<file path="config.mk">
export PLATFORM = asap7
export DESIGN_NAME = multicycle_ctrl
export DESIGN_NICKNAME = d
export VERILOG_FILES = /design/src/rtl/multicycle_ctrl.sv
export SDC_FILE = /design/constraint.sdc
export NUM_CORES = 1
export LEC_CHECK = 0
export BUFFER_PORTS_ARGS = -buffer_cell BUFx4_ASAP7_75t_R
export CAP_MARGIN = 5
export CORE_UTILIZATION = 55
export CORNER = WC
export CTS_CLUSTER_DIAMETER = 5
export DETAILED_ROUTE_END_ITERATION = 12
export PLACE_DENSITY = 0.82
export SYNTH_ARGS = -nofsm -noshare
export SYNTH_HDL_FRONTEND = slang
export SYNTH_SLANG_ARGS = --single-unit
export TNS_END_PERCENT = 20
</file>
<file path="constraint.sdc">
# times in ps, capacitances in fF
create_clock -name clk -period 700 [get_ports clk]
set_input_delay 35 -clock clk [delete_from_list [all_inputs] [get_ports clk]]
set_output_delay 35 -clock clk [all_outputs]
set_load 2 [all_outputs]
</file>
<file path="src/rtl/multicycle_ctrl.sv">
// Multi-cycle RV32I sequencer: FETCH/DECODE/EXEC/MEM/WB with illegal-opcode and memory-timeout traps.
// Datapath controls are decoded from the current state, the opcode and the ready/compare flags.
module multicycle_ctrl #(
    parameter int TIMEOUT_CYC = 16,
    parameter int CNT_W       = 32
) (
    input  logic             clk,
    input  logic             rst,
    input  logic [6:0]       opcode,
    input  logic [2:0]       funct3,
    input  logic             branch_taken,
    input  logic             imem_ready,
    input  logic             dmem_ready,
    output logic             imem_req,
    output logic             ir_we,
    output logic             pc_we,
    output logic [1:0]       pc_sel,
    output logic             alu_a_sel,
    output logic             alu_b_sel,
    output logic [1:0]       alu_op,
    output logic             dmem_req,
    output logic             dmem_we,
    output logic             reg_we,
    output logic [1:0]       wb_sel,
    output logic             retire,
    output logic [CNT_W-1:0] retire_cnt,
    output logic             trap,
    output logic [1:0]       trap_cause,
    output logic [2:0]       state
);

    localparam logic [2:0] S_FETCH  = 3'd0;
    localparam logic [2:0] S_DECODE = 3'd1;
    localparam logic [2:0] S_EXEC   = 3'd2;
    localparam logic [2:0] S_MEM    = 3'd3;
    localparam logic [2:0] S_WB     = 3'd4;
    localparam logic [2:0] S_TRAP   = 3'd5;

    localparam logic [6:0] OP_R      = 7'b0110011;
    localparam logic [6:0] OP_I      = 7'b0010011;
    localparam logic [6:0] OP_LOAD   = 7'b0000011;
    localparam logic [6:0] OP_STORE  = 7'b0100011;
    localparam logic [6:0] OP_BRANCH = 7'b1100011;
    localparam logic [6:0] OP_JAL    = 7'b1101111;
    localparam logic [6:0] OP_JALR   = 7'b1100111;
    localparam logic [6:0] OP_LUI    = 7'b0110111;
    localparam logic [6:0] OP_AUIPC  = 7'b0010111;

    // Counter only has to reach TIMEOUT_CYC-1: the next low cycle is the trap decision.
    localparam int              WAIT_W    = (TIMEOUT_CYC > 2) ? $clog2(TIMEOUT_CYC) : 1;
    localparam logic [WAIT_W-1:0] WAIT_LAST = (TIMEOUT_CYC > 0) ? WAIT_W'(TIMEOUT_CYC - 1) : '0;
    localparam bit              TMO_EN    = (TIMEOUT_CYC > 0);

    logic [2:0]        r_state;
    logic [WAIT_W-1:0] r_wait;
    logic [1:0]        r_cause;
    logic [CNT_W-1:0]  r_cnt;
    logic [2:0]        w_next;
    logic              w_legal;
    logic              w_tmo;
    logic              w_waiting;
    logic              w_unused;

    // funct3 is consumed by the ALU itself when alu_op selects funct3/funct7 decode.
    assign w_unused = ^funct3;

    assign w_legal = (opcode == OP_R)      || (opcode == OP_I)    || (opcode == OP_LOAD) ||
                     (opcode == OP_STORE)  || (opcode == OP_BRANCH) || (opcode == OP_JAL) ||
                     (opcode == OP_JALR)   || (opcode == OP_LUI)  || (opcode == OP_AUIPC);
    assign w_tmo     = TMO_EN && (r_wait == WAIT_LAST);
    assign w_waiting = ((r_state == S_FETCH) && !imem_ready) || ((r_state == S_MEM) && !dmem_ready);

    always_comb begin
        w_next    = r_state;
        imem_req  = 1'b0;
        ir_we     = 1'b0;
        pc_we     = 1'b0;
        pc_sel    = 2'd0;
        alu_a_sel = 1'b0;
        alu_b_sel = 1'b0;
        alu_op    = 2'd0;
        dmem_req  = 1'b0;
        dmem_we   = 1'b0;
        reg_we    = 1'b0;
        wb_sel    = 2'd0;
        retire    = 1'b0;
        case (r_state)
            S_FETCH: begin
                imem_req = 1'b1;
                if (imem_ready) begin
                    ir_we  = 1'b1;
                    w_next = S_DECODE;
                end else if (w_tmo) begin
                    w_next = S_TRAP;
                end
            end
            S_DECODE: w_next = w_legal ? S_EXEC : S_TRAP;
            S_EXEC: begin
                w_next = S_WB;
                case (opcode)
                    OP_R:     alu_op = 2'd1;
                    OP_I: begin
                        alu_op    = 2'd1;
                        alu_b_sel = 1'b1;
                    end
                    OP_LOAD, OP_STORE: begin
                        alu_b_sel = 1'b1;
                        w_next    = S_MEM;
                    end
                    OP_AUIPC: begin
                        alu_a_sel = 1'b1;
                        alu_b_sel = 1'b1;
                    end
                    OP_BRANCH: begin
                        alu_op = 2'd2;
                        pc_we  = 1'b1;
                        pc_sel = branch_taken ? 2'd1 : 2'd0;
                        retire = 1'b1;
                        w_next = S_FETCH;
                    end
                    default: ;
                endcase
            end
            S_MEM: begin
                dmem_req = 1'b1;
                dmem_we  = (opcode == OP_STORE);
                if (dmem_ready) begin
                    if (opcode == OP_STORE) begin
                        pc_we  = 1'b1;
                        retire = 1'b1;
                        w_next = S_FETCH;
                    end else begin
                        w_next = S_WB;
                    end
                end else if (w_tmo) begin
                    w_next = S_TRAP;
                end
            end
            S_WB: begin
                reg_we = 1'b1;
                pc_we  = 1'b1;
                retire = 1'b1;
                w_next = S_FETCH;
                case (opcode)
                    OP_LOAD: wb_sel = 2'd1;
                    OP_JAL: begin
                        wb_sel = 2'd2;
                        pc_sel = 2'd1;
                    end
                    OP_JALR: begin
                        wb_sel = 2'd2;
                        pc_sel = 2'd2;
                    end
                    OP_LUI:  wb_sel = 2'd3;
                    default: ;
                endcase
            end
            S_TRAP:  ;
            default: w_next = S_FETCH;
        endcase
    end

    always_ff @(posedge clk or posedge rst) begin
        if (rst) begin
            r_state <= S_FETCH;
            r_wait  <= '0;
            r_cause <= 2'd0;
            r_cnt   <= '0;
        end else begin
            r_state <= w_next;
            // Any state change restarts the wait window, so entry to FETCH/MEM always starts at zero.
            if (w_next != r_state)
                r_wait <= '0;
            else if (w_waiting && TMO_EN)
                r_wait <= r_wait + 1'b1;
            if (w_next == S_TRAP && r_state != S_TRAP) begin
                case (r_state)
                    S_DECODE: r_cause <= 2'd1;
                    S_FETCH:  r_cause <= 2'd2;
                    S_MEM:    r_cause <= 2'd3;
                    default:  r_cause <= r_cause;
                endcase
            end
            if (retire)
                r_cnt <= r_cnt + 1'b1;
        end
    end

    assign trap       = (r_state == S_TRAP);
    assign trap_cause = r_cause;
    assign retire_cnt = r_cnt;
    assign state      = r_state;

endmodule
</file>
### Yosys cells after proc, flatten, opt, wreduce, memory -nomap -nowiden

Cells that the tools add are included.

| storage, ports and cells | value |
|---|---|
| input bits | 15 |
| latch bits | 0 |
| output and inout port bits | 53 |
| register bits after elaboration | 41 |
| word-level logic and storage cells | 78 |
| memory bits (writable) | 0 |
| memories kept | 0 |
| ROM bits | 0 |

| operators by class | value |
|---|---|
| reduce and logical (&&, ||, !) cells | 22 |
| equality and inequality tests | 18 |
| add/subtract/negate cells | 2 |
| magnitude comparators | 0 |
| bitwise operators | 0 |
| multiplexer cells | 32 |
| shift operators | 0 |
| divide/modulo/power cells | 0 |
| multiply operators | 0 |

Operator list:

| cell | number |
|---|---|
| adder 32 x 1 -> 32 bit (second input constant) | 1 |
| == test 7 x 6 -> 1 bit (second input constant) | 3 |
| == test 7 bit (second input constant) | 3 |
| two-way mux 1 bit | 15 |
| two-way mux 3 bit | 5 |
| one-hot mux 3 bit (5 select lines) | 1 |
| == test 7 x 5 -> 1 bit (second input constant) | 2 |
| one-hot mux 2 bit (2 select lines) | 3 |
| one-hot mux 2 bit (3 select lines) | 2 |
| == test 3 bit (second input constant) | 3 |
| logical OR 1 bit | 9 |
| two-way mux 4 bit | 2 |
| == test 7 x 2 -> 1 bit (second input constant) | 1 |
| == test 3 x 2 -> 1 bit (second input constant) | 2 |
| one-hot mux 3 bit (2 select lines) | 1 |
| OR reduction 2 bit | 3 |
| adder 4 x 1 -> 4 bit (second input constant) | 1 |
| == test 4 bit (second input constant) | 1 |
| two-way mux 2 bit | 2 |
| OR reduction 4 bit | 1 |
| == test 3 x 1 -> 1 bit (second input constant) | 1 |
| logical AND 1 bit | 3 |
| zero test 3 bit | 1 |
| != test 3 bit | 1 |
| other kinds (6) | 7 |

### Logic depth before layout (Yosys ltp)

Gate-level depths: netlist (run 1).

| logic depth | value |
|---|---|
| word-level depth | 14 |
| depth in mapped cells | 8 |
| depth with buffers taken out | 7 |

### Least setup slack after synthesis (run 1)

OpenSTA, ideal clock, no wires.

| path | value |
|---|---|
| kind | reg-to-reg |
| start | register r_cnt[7], in the netlist retire_cnt[7] |
| end | register r_cnt[26], in the netlist retire_cnt[26] |
| required time | 661.8 ps |
| period minus slack after synthesis | 506.0 ps |
| slack | 194.0 ps |
| library setup time | 38.2 ps |
| path buffers | 1 |
| stages on the path, launching flop included | 8 |
| arrival time | 467.7 ps |
| path through | DFFASRHQNx1 -> OR4x1 -> OR5x1 -> OR3x1 -> AO21x2 -> BUFx6f -> OR4x1 -> XNOR2x1 |

| between the ends | value |
|---|---|
| word-level cells in the longest chain between the ends | 1 |

Ends and longest elaborated chain:

| what | line | source |
|---|---|---|
| start: declaration | 57 | `logic [CNT_W-1:0] r_cnt;` |
| start signal: assignment | 185 | `r_cnt <= r_cnt + 1'b1;` |
| adder 32 x 1 -> 32 bit | 185 |  |

Every way passes these cells.
A chain may end at the register's enable or synchronous reset.

### Worst setup path in the final report (run 1)

| path | value |
|---|---|
| start | register r_state[2], in the netlist state[2] |
| end | output port retire |

| between the ends | value |
|---|---|
| word-level cells in the longest chain between the ends | 2 |
| elaborated cells between the ends (all ways) | 4 |
| those cells by class | eq/ne (3); mux (1) |

Ends and longest elaborated chain:

| what | line | source |
|---|---|---|
| start: declaration | 54 | `logic [2:0] r_state;` |
| start signal: assignment | 170 | `r_state <= w_next;` |
| == test 3 bit or == test 3 x 2 -> 1 bit (tied branches) | 87 | `case (r_state)` |
| one-hot mux 1 bit (3 select lines) (*) | 87 |  |
| end: declaration | 25 | `output logic retire,` |

Mark *: on every way between the ends. The rest lies on a longest branch, timed or not.

==> results by group, run 1 <==
Global route
  – Largest net degree at the start of global routing: 42
  – First-pass GRT wire length: 1110 µm
  – Total track usage: 0.0829
  – Vias in the first global route: 2535
  – GRT Residual Overflow: 0

Final layout
  – Non-Filler Instances: 423
  – Reg area: 15.5 µm²
  – Layout fillers: 365
  – Most common cell after layout, fill and taps aside: BUFx4
  – Most frequent cells in the layout: BUFx4, INVx1, DFFASRHQNx1, TIEHIx1, XNOR2x2
  – Area occupied by multi-input gates: 17.8 µm²
  – Layout cell share with drive strength beyond 1: 0.377
  – Nets: 377
  – Number of diodes: 0
  – Layout area overhead: 26.2%
  – Final Cell Area: 46.5 µm²

Timing
  – Max Slew Vio Count: 0
  – Post-route clock period utilization: 0.835
  – TNS Setup: 0 ps
  – Worst Tran Pin Value: 267 ps
  – Fin worst setup slack: 115 ps
  – Finish-stage setup viols: 0
  – Worst rel slew slack: 0.166
  – Final Hold Fails: 0
  – Final worst path period need: 585 ps
  – Clock Skew: 7.60 ps
  – RSZ-0062 raised after global routing: no
  – Fmax: 1710 MHz

Detailed routing
  – DR vias: 2706
  – Routed vias/inst: 6.40
  – ANT nets after route: 0
  – Post-route DRC: 0
  – Wire per inst: 1.56 µm
  – Drt total wl: 658 µm
  – Iteration-0 DRC count of the detailed router: 50
  – Iteration count of the initial detailed-routing pass: 4

Outcome
  – Status: finished clean

Synthesis
  – Post-Syn Area: 36.8 µm²
  – Compound-Gate Fraction of Synth Area: 0.103
  – Largest family of logic cells by synthesized area: simple AND/OR/NAND/NOR gates
  – Syn_area_per_cell: 0.141 µm²
  – Unique cell type count in the Yosys netlist: 38
  – Sequential area share after synthesis: 0.422
  – Synth warn: 1
  – Simple-Gate Fraction of Synth Area: 0.250
  – Adder-Cell Fraction of Synth Area: 0
  – Xor/xnor share of the synthesized area: 0.129
  – Async SR Flop Fraction: 1.00
  – Dominant synthesized flop cell: DFFASRHQNx1
  – Cells after Synth: 261
  – Flops & latches, synth: 41

Power and ir drop
  – VDD IR max: 1.30 mV
  – LEAKAGE: 555 nW
  – Sequential share of power: 0.375
  – Pint: 0.125 mW
  – Net Switching: 0.0768 mW
  – Comb pwr share: 0.489
  – Switch share: 0.379
  – Clock power frac: 0.137
  – PwrDens: 4360 mW/mm²

Clock network
  – Worst-Skew Late Latency: 79 ps
  – CTS root buffer: BUFx2
  – H-tree depth: 2
  – Clock transition at path regs: 56 ps
  – Clock tree buffer depth: 2
  – CTS Buf Count: 5
  – Post_cts resized: 0
  – CTS tree: built
  – Hold-fix buffers, CTS: 0
  – Num Clock Sinks: 41
  – Post-CTS Setup Repair Bufs: 0

Floorplan
  – Die Y-Extent: 10.2 µm
  – Die footprint: 104 µm²
  – Core Region: 66.0 µm²
  – Starting Density: 0.558
  – FP Rows: 30
  – Ports: 68
  – Die X: 10.2 µm

Critical path
  – Crit-path max FO: 8
  – Setup CP Type: register to output pin
  – Arrival @ worst endpoint: 550 ps
  – Critical Path Start Type: register
  – Worst Path Required: 665 ps
  – Crit end category: output pin

Placed design
  – GP Congestion: 0.544
  – HPWL after DPL: 537 µm
  – Input/output buffers: 64
  – Pre-CTS WS: 137 ps
  – Placed inst area: 45.8 µm²
  – Placed Cells: 415

Hold path
  – Hold crit path type: primary input to asynchronous set/reset pin

Run
  – Max cap viols: 0
-- final cells by class --
class / count / share of cell area
multi-input cells: 157 / 0.382
flip-flops and latches: 41 / 0.334
repair buffers: 64 / 0.141
inverters: 52 / 0.0521
tie cells: 41 / 0.0386
well taps: 60 / 0.0376
clock buffers: 7 / 0.0132
clock inverters: 1 / 0.00157
-- cell usage after synthesis, types with 2 or more instances --
library cell  instances  area, µm²
DFFASRHQNx1          41       15.5
OR5x2                 3      0.394
INVx2                 4      0.233
XOR2x2                2      0.321
AND5x1                3      0.350
OAI21x1               5      0.583
BUFx2                 6      0.437
INVx1                47       2.06
OR5x1                 4      0.467
NOR2x1                6      0.525
AO21x1                9      0.787
XNOR2x2              20       3.21
AO32x1                3      0.350
AND3x1                7      0.612
OR4x1                11       1.12
NAND2x1               7      0.612
AND4x1               12       1.22
AOI21x1               3      0.350
OA21x2                5      0.510
OA211x2               3      0.350
AND2x2               11      0.962
BUFx6f                2      0.292
OR4x2                 2      0.233
OR2x2                 7      0.612
OR3x1                19       1.66
XNOR2x1               7       1.22
-- critical path, stage by stage (launching register included) --
cell	delay, ps
DFFASRHQNx1	162
INVx6	29
OR3x1	55
OR5x2	102
AND2x2	47
INVx2	26
BUFx4	45
-- final timing paths --
check / startpoint / cells past startpoint / slack [ps] / endpoint
worst max-delay path: state[2] / 6 / 115 / retire
worst min-delay path: rst / 2 / 28 / retire_cnt[28]
worst max register to register: state[2] / 6 / 127 / retire_cnt[21]
worst min register to register: retire_cnt[15] / 1 / 97 / retire_cnt[15]
max in group asynchronous: rst / 2 / 613 / retire_cnt[9]
min in group clk: imem_ready / 3 / 30 / trap_cause[0]
-- registers in the layout, summed over array words and instances, names as in the netlist --
signal      cells
r_wait          4
trap_cause      2
retire_cnt     32
state           3
-- cell families after synthesis --
| kind of cell | after synthesis |
|---|---|
| and+or+nand+nor | 95 |
| buffers and inverters | 62 |
| xor gates and xnor gates | 29 |
| DFF | 41 |
| AOI/OAI and AO/OA | 33 |
| other | 1 |
-- metrics by stage --
| step | hold slack (ps) | power (mW) | utilization |
|---|---|---|---|
| finish | 28.4 | 0.203 | 0.704 |
| global route | 24.7 | 0.211 | 0.704 |
| CTS | 27.5 | 0.204 | 0.704 |
| detailed placement | 97.8 | 0.177 | 0.693 |
| global placement | 93.7 | 0.176 | 0.693 |
| floorplan | 83.5 | 0.152 | - |
-- power by group through the flow --
stage | clock network, mW | registers [mW] | logic (mW)
2_1_floorplan | 0 | 0.0718 | 0.0805
3_3_place_gp | 0 | 0.0772 | 0.0985
3_5_place_dp | 0 | 0.0777 | 0.0994
4_1_cts | 0.0282 | 0.0761 | 0.0997
5_1_grt | 0.0296 | 0.0773 | 0.104
6_report | 0.0277 | 0.0760 | 0.0991
-- routing by layer --
| layer | track usage | up-vias | wire length, µm |
|---|---|---|---|
| M7 | 0 | - | 0 |
| M6 | 0 | 0 | 0 |
| M5 | 0.0294 | 0 | 30 |
| M4 | 0.0290 | 35 | 68 |
| M3 | 0.174 | 205 | 338 |
| M2 | 0.174 | 1441 | 220 |
| M1 | - | 1025 | - |
Power figures use the tool's default switching activity.
==> inputs of run 2 (changes only) <==
--- a/config.mk
+++ b/config.mk
@@ -7,11 +7,11 @@
 export LEC_CHECK = 0
 export BUFFER_PORTS_ARGS = -buffer_cell BUFx4_ASAP7_75t_R
 export CAP_MARGIN = 5
-export CORE_UTILIZATION = 55
+export CORE_UTILIZATION = 50
 export CORNER = WC
 export CTS_CLUSTER_DIAMETER = 5
 export DETAILED_ROUTE_END_ITERATION = 12
-export PLACE_DENSITY = 0.82
+export PLACE_DENSITY = 0.79
 export SYNTH_ARGS = -nofsm -noshare
 export SYNTH_HDL_FRONTEND = slang
 export SYNTH_SLANG_ARGS = --single-unit
==> constraint.sdc (replaced) <==
# times in ps, capacitances in fF
create_clock -name clk -period 520 [get_ports clk]
set_input_delay 26 -clock clk [delete_from_list [all_inputs] [get_ports clk]]
set_output_delay 26 -clock clk [all_outputs]
set_load 2 [all_outputs]
==> results by group, run 2 (synthesized netlist as in run 1, its figures left out) <==
Outcome
  – Status: finished clean

Placed design
  – Placed inst area: 47.2 µm² (+3.0%)
  – HPWL after DPL: 560 µm (+4.3%)
  – Placed Cells: 434 (+4.6%)
  – GP Congestion: 0.534 (-1.8%)
  – Input/output buffers: 64 (unchanged)

Detailed routing
  – ANT nets after route: 0 (unchanged)
  – DR WL M4: 77 µm (+13%)
  – Drt total wl: 703 µm (+6.8%)
  – Wire per inst: 1.55 µm (-0.24%)
  – DR vias: 2826 (+4.4%)
  – Iteration-0 DRC count of the detailed router: 68 (+36%)
  – Iteration count of the initial detailed-routing pass: 3 (-1)
  – M3 Routed Length: 346 µm (+2.4%)
  – Routed vias/inst: 6.24 (-2.5%)
  – Post-route DRC: 0 (unchanged)
  – WL M2: 255 µm (+16%)

Global route
  – Vias in the first global route: 2617 (+3.2%)
  – Total track usage: 0.0799 (-0.00303)
  – First-pass GRT wire length: 1180 µm (+6.1%)
  – GRT Residual Overflow: 0 (unchanged)
  – Largest net degree at the start of global routing: 33 (-21%)

Critical path
  – Critical Path Source: state[2]
  – R2R Path Start: state[2]
  – Critical Path Start Type: register
  – Reg2Reg Setup Slack: 4 ps (-123 ps)
  – R2R depth: 8 (+2)
  – Arrival @ worst endpoint: 570 ps (+21 ps)
  – Crit-path max FO: 5 (-3)
  – Worst Path Required: 574 ps (-91 ps)
  – Setup CP Type: register to register
  – Crit end category: register
  – Reg-to-reg critical path endpoint: retire_cnt[14]

Final layout
  – Non-Filler Instances: 453 (+7.1%)
  – Layout cell share with drive strength beyond 1: 0.422 (+0.0446)
  – Number of diodes: 0 (unchanged)
  – Reg area: 15.5 µm² (unchanged)
  – Nets: 405 (+7.4%)
  – Most frequent cells in the layout: BUFx4, INVx1, DFFASRHQNx1, TIEHIx1, BUFx2
  – Layout fillers: 378 (+3.6%)
  – Max FFs per register: 32 (unchanged)
  – Most common cell after layout, fill and taps aside: BUFx4
  – Layout area overhead: 32.9%
  – Final Cell Area: 49.0 µm² (+5.3%)
  – Area occupied by multi-input gates: 17.8 µm² (+0.33%)

Floorplan
  – Die footprint: 112 µm² (+8.0%)
  – Core Region: 71.4 µm² (+8.1%)
  – Die Y-Extent: 10.6 µm (+3.9%)
  – Die X: 10.6 µm (+3.9%)
  – Starting Density: 0.516 (-0.0419)
  – Ports: 68 (unchanged)
  – FP Rows: 31 (+3.3%)

Clock network
  – Clock transition at path regs: 56 ps (about the same)
  – Worst-Skew Late Latency: 81 ps (+2 ps)
  – CTS Buf Count: 5 (unchanged)
  – CTS root buffer: BUFx2
  – CTS tree: built
  – Num Clock Sinks: 41 (unchanged)
  – H-tree depth: 2 (unchanged)
  – Clock tree buffer depth: 2 (unchanged)

Timing
  – Max Slew Vio Count: 0 (unchanged)
  – Fmax: 1940 MHz
  – RSZ-0062 raised after global routing: yes
  – TNS Setup: 0 ps (unchanged)
  – Worst rel slew slack: 0.338 (+0.171)
  – Finish-stage setup viols: 0 (unchanged)
  – Post-route clock period utilization: 0.992
  – Final Hold Fails: 0 (unchanged)
  – Worst Tran Pin Value: 212 ps (-54.9 ps)
  – Final worst path period need: 516 ps
  – Clock Skew: 9.17 ps (+1.57 ps)
  – Hold slack: 21.4 ps (-6.97 ps)

Power and ir drop
  – Design Power: 0.298 mW (+47%)
  – LEAKAGE: 604 nW (+8.9%)
  – PwrDens: 6100 mW/mm² (+40%)
  – VDD IR max: 1.93 mV (+49%)

Hold path
  – Hold crit path type: primary input to register
  – Worst Hold Depth: 3
  – Hold EP: trap_cause[0]
  – Hold_sp: imem_ready

Run
  – Max cap viols: 0 (unchanged)
==> run 2: repair_timing <==
action,in CTS,in global routing
setup buffers,5,5
hold buffers,1,0
hold endpoints to repair,8,0
pin swaps,1,3
gates cloned,0,0
gates resized for setup,2,1
endpoints found under the setup margin,3,6
==> run 2: worst max-delay path by stage <==
stage / to
after floorplan: retire_cnt[26]
after global placement: retire_cnt[21]
after detailed placement: retire_cnt[21]
after CTS: retire_cnt[20]
after global routing: retire_cnt[26]
final: retire_cnt[14]
==> run 2: layout make-up <==
cell class	count	area share
Tie cell	41	0.0366
Clock buffer	7	0.0158
Clock inverter	1	0.00179
Timing Repair Buffer	92	0.177
Multi-Input combinational cell	157	0.364
Sequential cell	41	0.317
Inverter	52	0.0500
Tap cell	62	0.0369
==> run 2: worst max-delay path, cell delays in order, from the launching register on <==
cell	delay, ps
DFFASRHQNx1	99
BUFx6f	37
INVx6	13
OR3x1	50
OR5x2	101
BUFx2	40
AO211x2	48
OR3x1	54
XNOR2x2	45
==> run 2: power breakdown <==
part | internal, mW | switching [mW]
Clock | 0.0212 | 0.0241
Sequential | 0.0821 | 0.0106
Combinational | 0.0841 | 0.0758
==> run 2: through the flow <==
step	setup slack, ps	utilization
detailed placement	4.92	0.660
finish	4.02	0.686
global placement	9.87	0.660
floorplan	14.0	-
global route	-5.10	0.686
CTS	4.53	0.680
==> run 2: layer usage <==
metal,global-route usage,part of all wire,vias up
M7,0,0,-
M4,0.0281,0.11,34
M1,-,-,1082
M6,0,0,0
M3,0.156,0.49,205
M5,0.0228,0.034,0
M2,0.183,0.36,1505
==> inputs of run 3 (changes only) <==
--- a/config.mk
+++ b/config.mk
@@ -12,6 +12,7 @@
 export CTS_CLUSTER_DIAMETER = 5
 export DETAILED_ROUTE_END_ITERATION = 12
 export PLACE_DENSITY = 0.79
+export RECOVER_POWER = 50
 export SYNTH_ARGS = -nofsm -noshare
 export SYNTH_HDL_FRONTEND = slang
 export SYNTH_SLANG_ARGS = --single-unit
==> results by group, run 3 (synthesized netlist as in run 1, its figures left out) <==
Detailed routing
  – Drt total wl: 703 µm (unchanged)
  – Wire per inst: 1.55 µm (unchanged)
  – ANT nets after route: 0 (unchanged)
  – DR vias: 2826 (unchanged)
  – Iteration count of the initial detailed-routing pass: 3 (unchanged)
  – Iteration-0 DRC count of the detailed router: 68 (unchanged)
  – Post-route DRC: 0 (unchanged)
  – Routed vias/inst: 6.24 (unchanged)

Clock network
  – Num Clock Sinks: 41 (unchanged)
  – Worst-Skew Late Latency: 81 ps (about the same)
  – H-tree depth: 2 (unchanged)
  – Clock transition at path regs: 56 ps (about the same)
  – CTS tree: built
  – Clock tree buffer depth: 2 (unchanged)
  – CTS root buffer: BUFx2
  – CTS Buf Count: 5 (unchanged)

Critical path
  – CP dominant cell by count: OR3x1
  – Critical Path Source: state[2]
  – R2R depth: 8 (unchanged)
  – R2R Path Start: state[2]
  – Crit-path max FO: 5 (unchanged)
  – Reg-to-reg critical path endpoint: retire_cnt[14]
  – Setup CP Type: register to register
  – Slowest-stage cell, CP: OR5x2
  – Reg2Reg Setup Slack: 4 ps (about the same)
  – Worst path max stage delay: 101 ps (about the same)
  – Critical path depth: 8 (unchanged)
  – Worst Path Required: 574 ps (about the same)
  – Worst path cell trace: BUFx6f, INVx6, OR3x1, OR5x2, BUFx2, AO211x2, OR3x1, XNOR2x2
  – Crit end category: register
  – Worst Path Buf+Inv: 3 (unchanged)
  – Top delay family on crit path: simple AND/OR/NAND/NOR gates
  – Critical Path Start Type: register
  – Arrival @ worst endpoint: 570 ps (about the same)

Floorplan
  – Core Region: 71.4 µm² (unchanged)
  – Ports: 68 (unchanged)
  – FP Rows: 31 (unchanged)
  – Starting Density: 0.516 (unchanged)
  – Die footprint: 112 µm² (unchanged)
  – Die Y-Extent: 10.6 µm (unchanged)
  – Die X: 10.6 µm (unchanged)

Outcome
  – Status: finished with violations
  – Failing checks: max-slew violations

Timing
  – Clock Skew: 9.17 ps (unchanged)
  – Finish-stage setup viols: 0 (unchanged)
  – Worst Tran Pin Value: 413 ps (+201 ps)
  – Post-route clock period utilization: 0.992 (unchanged)
  – Final Hold Fails: 0 (unchanged)
  – Fmax: 1940 MHz (unchanged)
  – TNS Setup: 0 ps (unchanged)
  – Final worst path period need: 516 ps (unchanged)
  – Max Slew Vio Count: 33 (+33)
  – Worst rel slew slack: -0.291 (-0.629)
  – Hold slack: 21.4 ps (unchanged)
  – RSZ-0062 raised after global routing: yes

Power and ir drop
  – LEAKAGE: 604 nW (about the same)
  – PwrDens: 6100 mW/mm² (about the same)
  – VDD IR max: 1.93 mV (about the same)

Global route
  – First-pass GRT wire length: 1180 µm (unchanged)
  – GR Layer Usage M4: 0.0281 (unchanged)
  – Largest net degree at the start of global routing: 33 (unchanged)
  – Gr busiest metal: M2
  – Total track usage: 0.0799 (unchanged)
  – GRT Residual Overflow: 0 (unchanged)
  – Vias in the first global route: 2617 (unchanged)
  – Grt M3 use: 0.156 (unchanged)
  – M2 Resource Use GR: 0.183 (unchanged)

Final layout
  – Core Util, Final: 0.685 (about the same)
  – Most frequent cells in the layout: BUFx4, INVx1, DFFASRHQNx1, TIEHIx1, BUFx2
  – Number of diodes: 0 (unchanged)
  – Most common cell after layout, fill and taps aside: BUFx4
  – Nets: 405 (unchanged)
  – Layout cell share with drive strength beyond 1: 0.419 (-0.00256)
  – Layout area overhead: 32.9% (about the same)
  – Max FFs per register: 32 (unchanged)

Placed design
  – GP Congestion: 0.534 (unchanged)
  – Input/output buffers: 64 (unchanged)
  – HPWL after DPL: 560 µm (unchanged)

Run
  – Max cap viols: 0 (unchanged)

Hold path
  – Worst Hold Depth: 3 (unchanged)
  – Hold_sp: imem_ready
  – Hold EP: trap_cause[0]
  – Hold crit path type: primary input to register
## run 3: cell types whose count changed in the layout (fill, tap and decap cells not counted)
cell / delta
INVx1: +1
INVx2: -1
## run 3: timing repair
item	4_1_cts	5_1_grt
setup buffers	5	5
pin swaps	1	3
gates cloned	0	0
hold endpoints to repair	8	0
hold buffers	1	0
setup endpoints to repair	3	6
resized for setup	2	1
## run 3: worst max path at each step
stage	end	slack, ps
CTS	retire_cnt[20]	5
detailed placement	retire_cnt[21]	5
global route	retire_cnt[26]	-5
finish	retire_cnt[14]	4
floorplan	retire_cnt[26]	14
global placement	retire_cnt[21]	10
## run 3: where the power goes
group          internal (mW)  switching [mW]  leakage (nW)
registers             0.0822          0.0106           107
clock network         0.0212          0.0241          14.6
logic                 0.0841          0.0758           483
## run 3: layout make-up
| cell class | instances | area (µm²) |
|---|---|---|
| inverter | 52 | 2.43 |
| tap | 62 | 1.81 |
| clock buffer | 7 | 0.773 |
| clock inverter | 1 | 0.0875 |
| timing repair buffer | 92 | 8.69 |
| fill | 378 | 22.5 |
| tie | 41 | 1.79 |
| sequential | 41 | 15.5 |
| multi-input combinational | 157 | 17.8 |
## run 3: metal layers
layer | vias to the layer above | wire (µm) | share of wire
M2 | 1505 | 255 | 0.36
M4 | 34 | 77 | 0.11
M5 | 0 | 24 | 0.034
M3 | 205 | 346 | 0.49
M1 | 1082 | - | -
M7 | - | 0 | 0
M6 | 0 | 0 | 0
## run 3: tightest hold or removal path, cell delays in order
cell and delay, ps:
BUFx4 35, OR3x1 45, OA21x2 27
## run 3: stage by stage
| step | worst slack [ps] | instance area [µm²] | power [mW] | cells |
|---|---|---|---|---|
| 2_1_floorplan | 14.0 | 38.6 | 0.205 | 301 |
| 3_3_place_gp | 9.87 | 47.2 | 0.248 | 434 |
| 3_5_place_dp | 4.92 | 47.2 | 0.250 | 434 |
| 4_1_cts | 4.53 | 48.6 | 0.297 | 448 |
| 5_1_grt | -5.10 | 48.9 | 0.310 | 453 |
| 6_report | 4.02 | 48.9 | 0.299 | 453 |
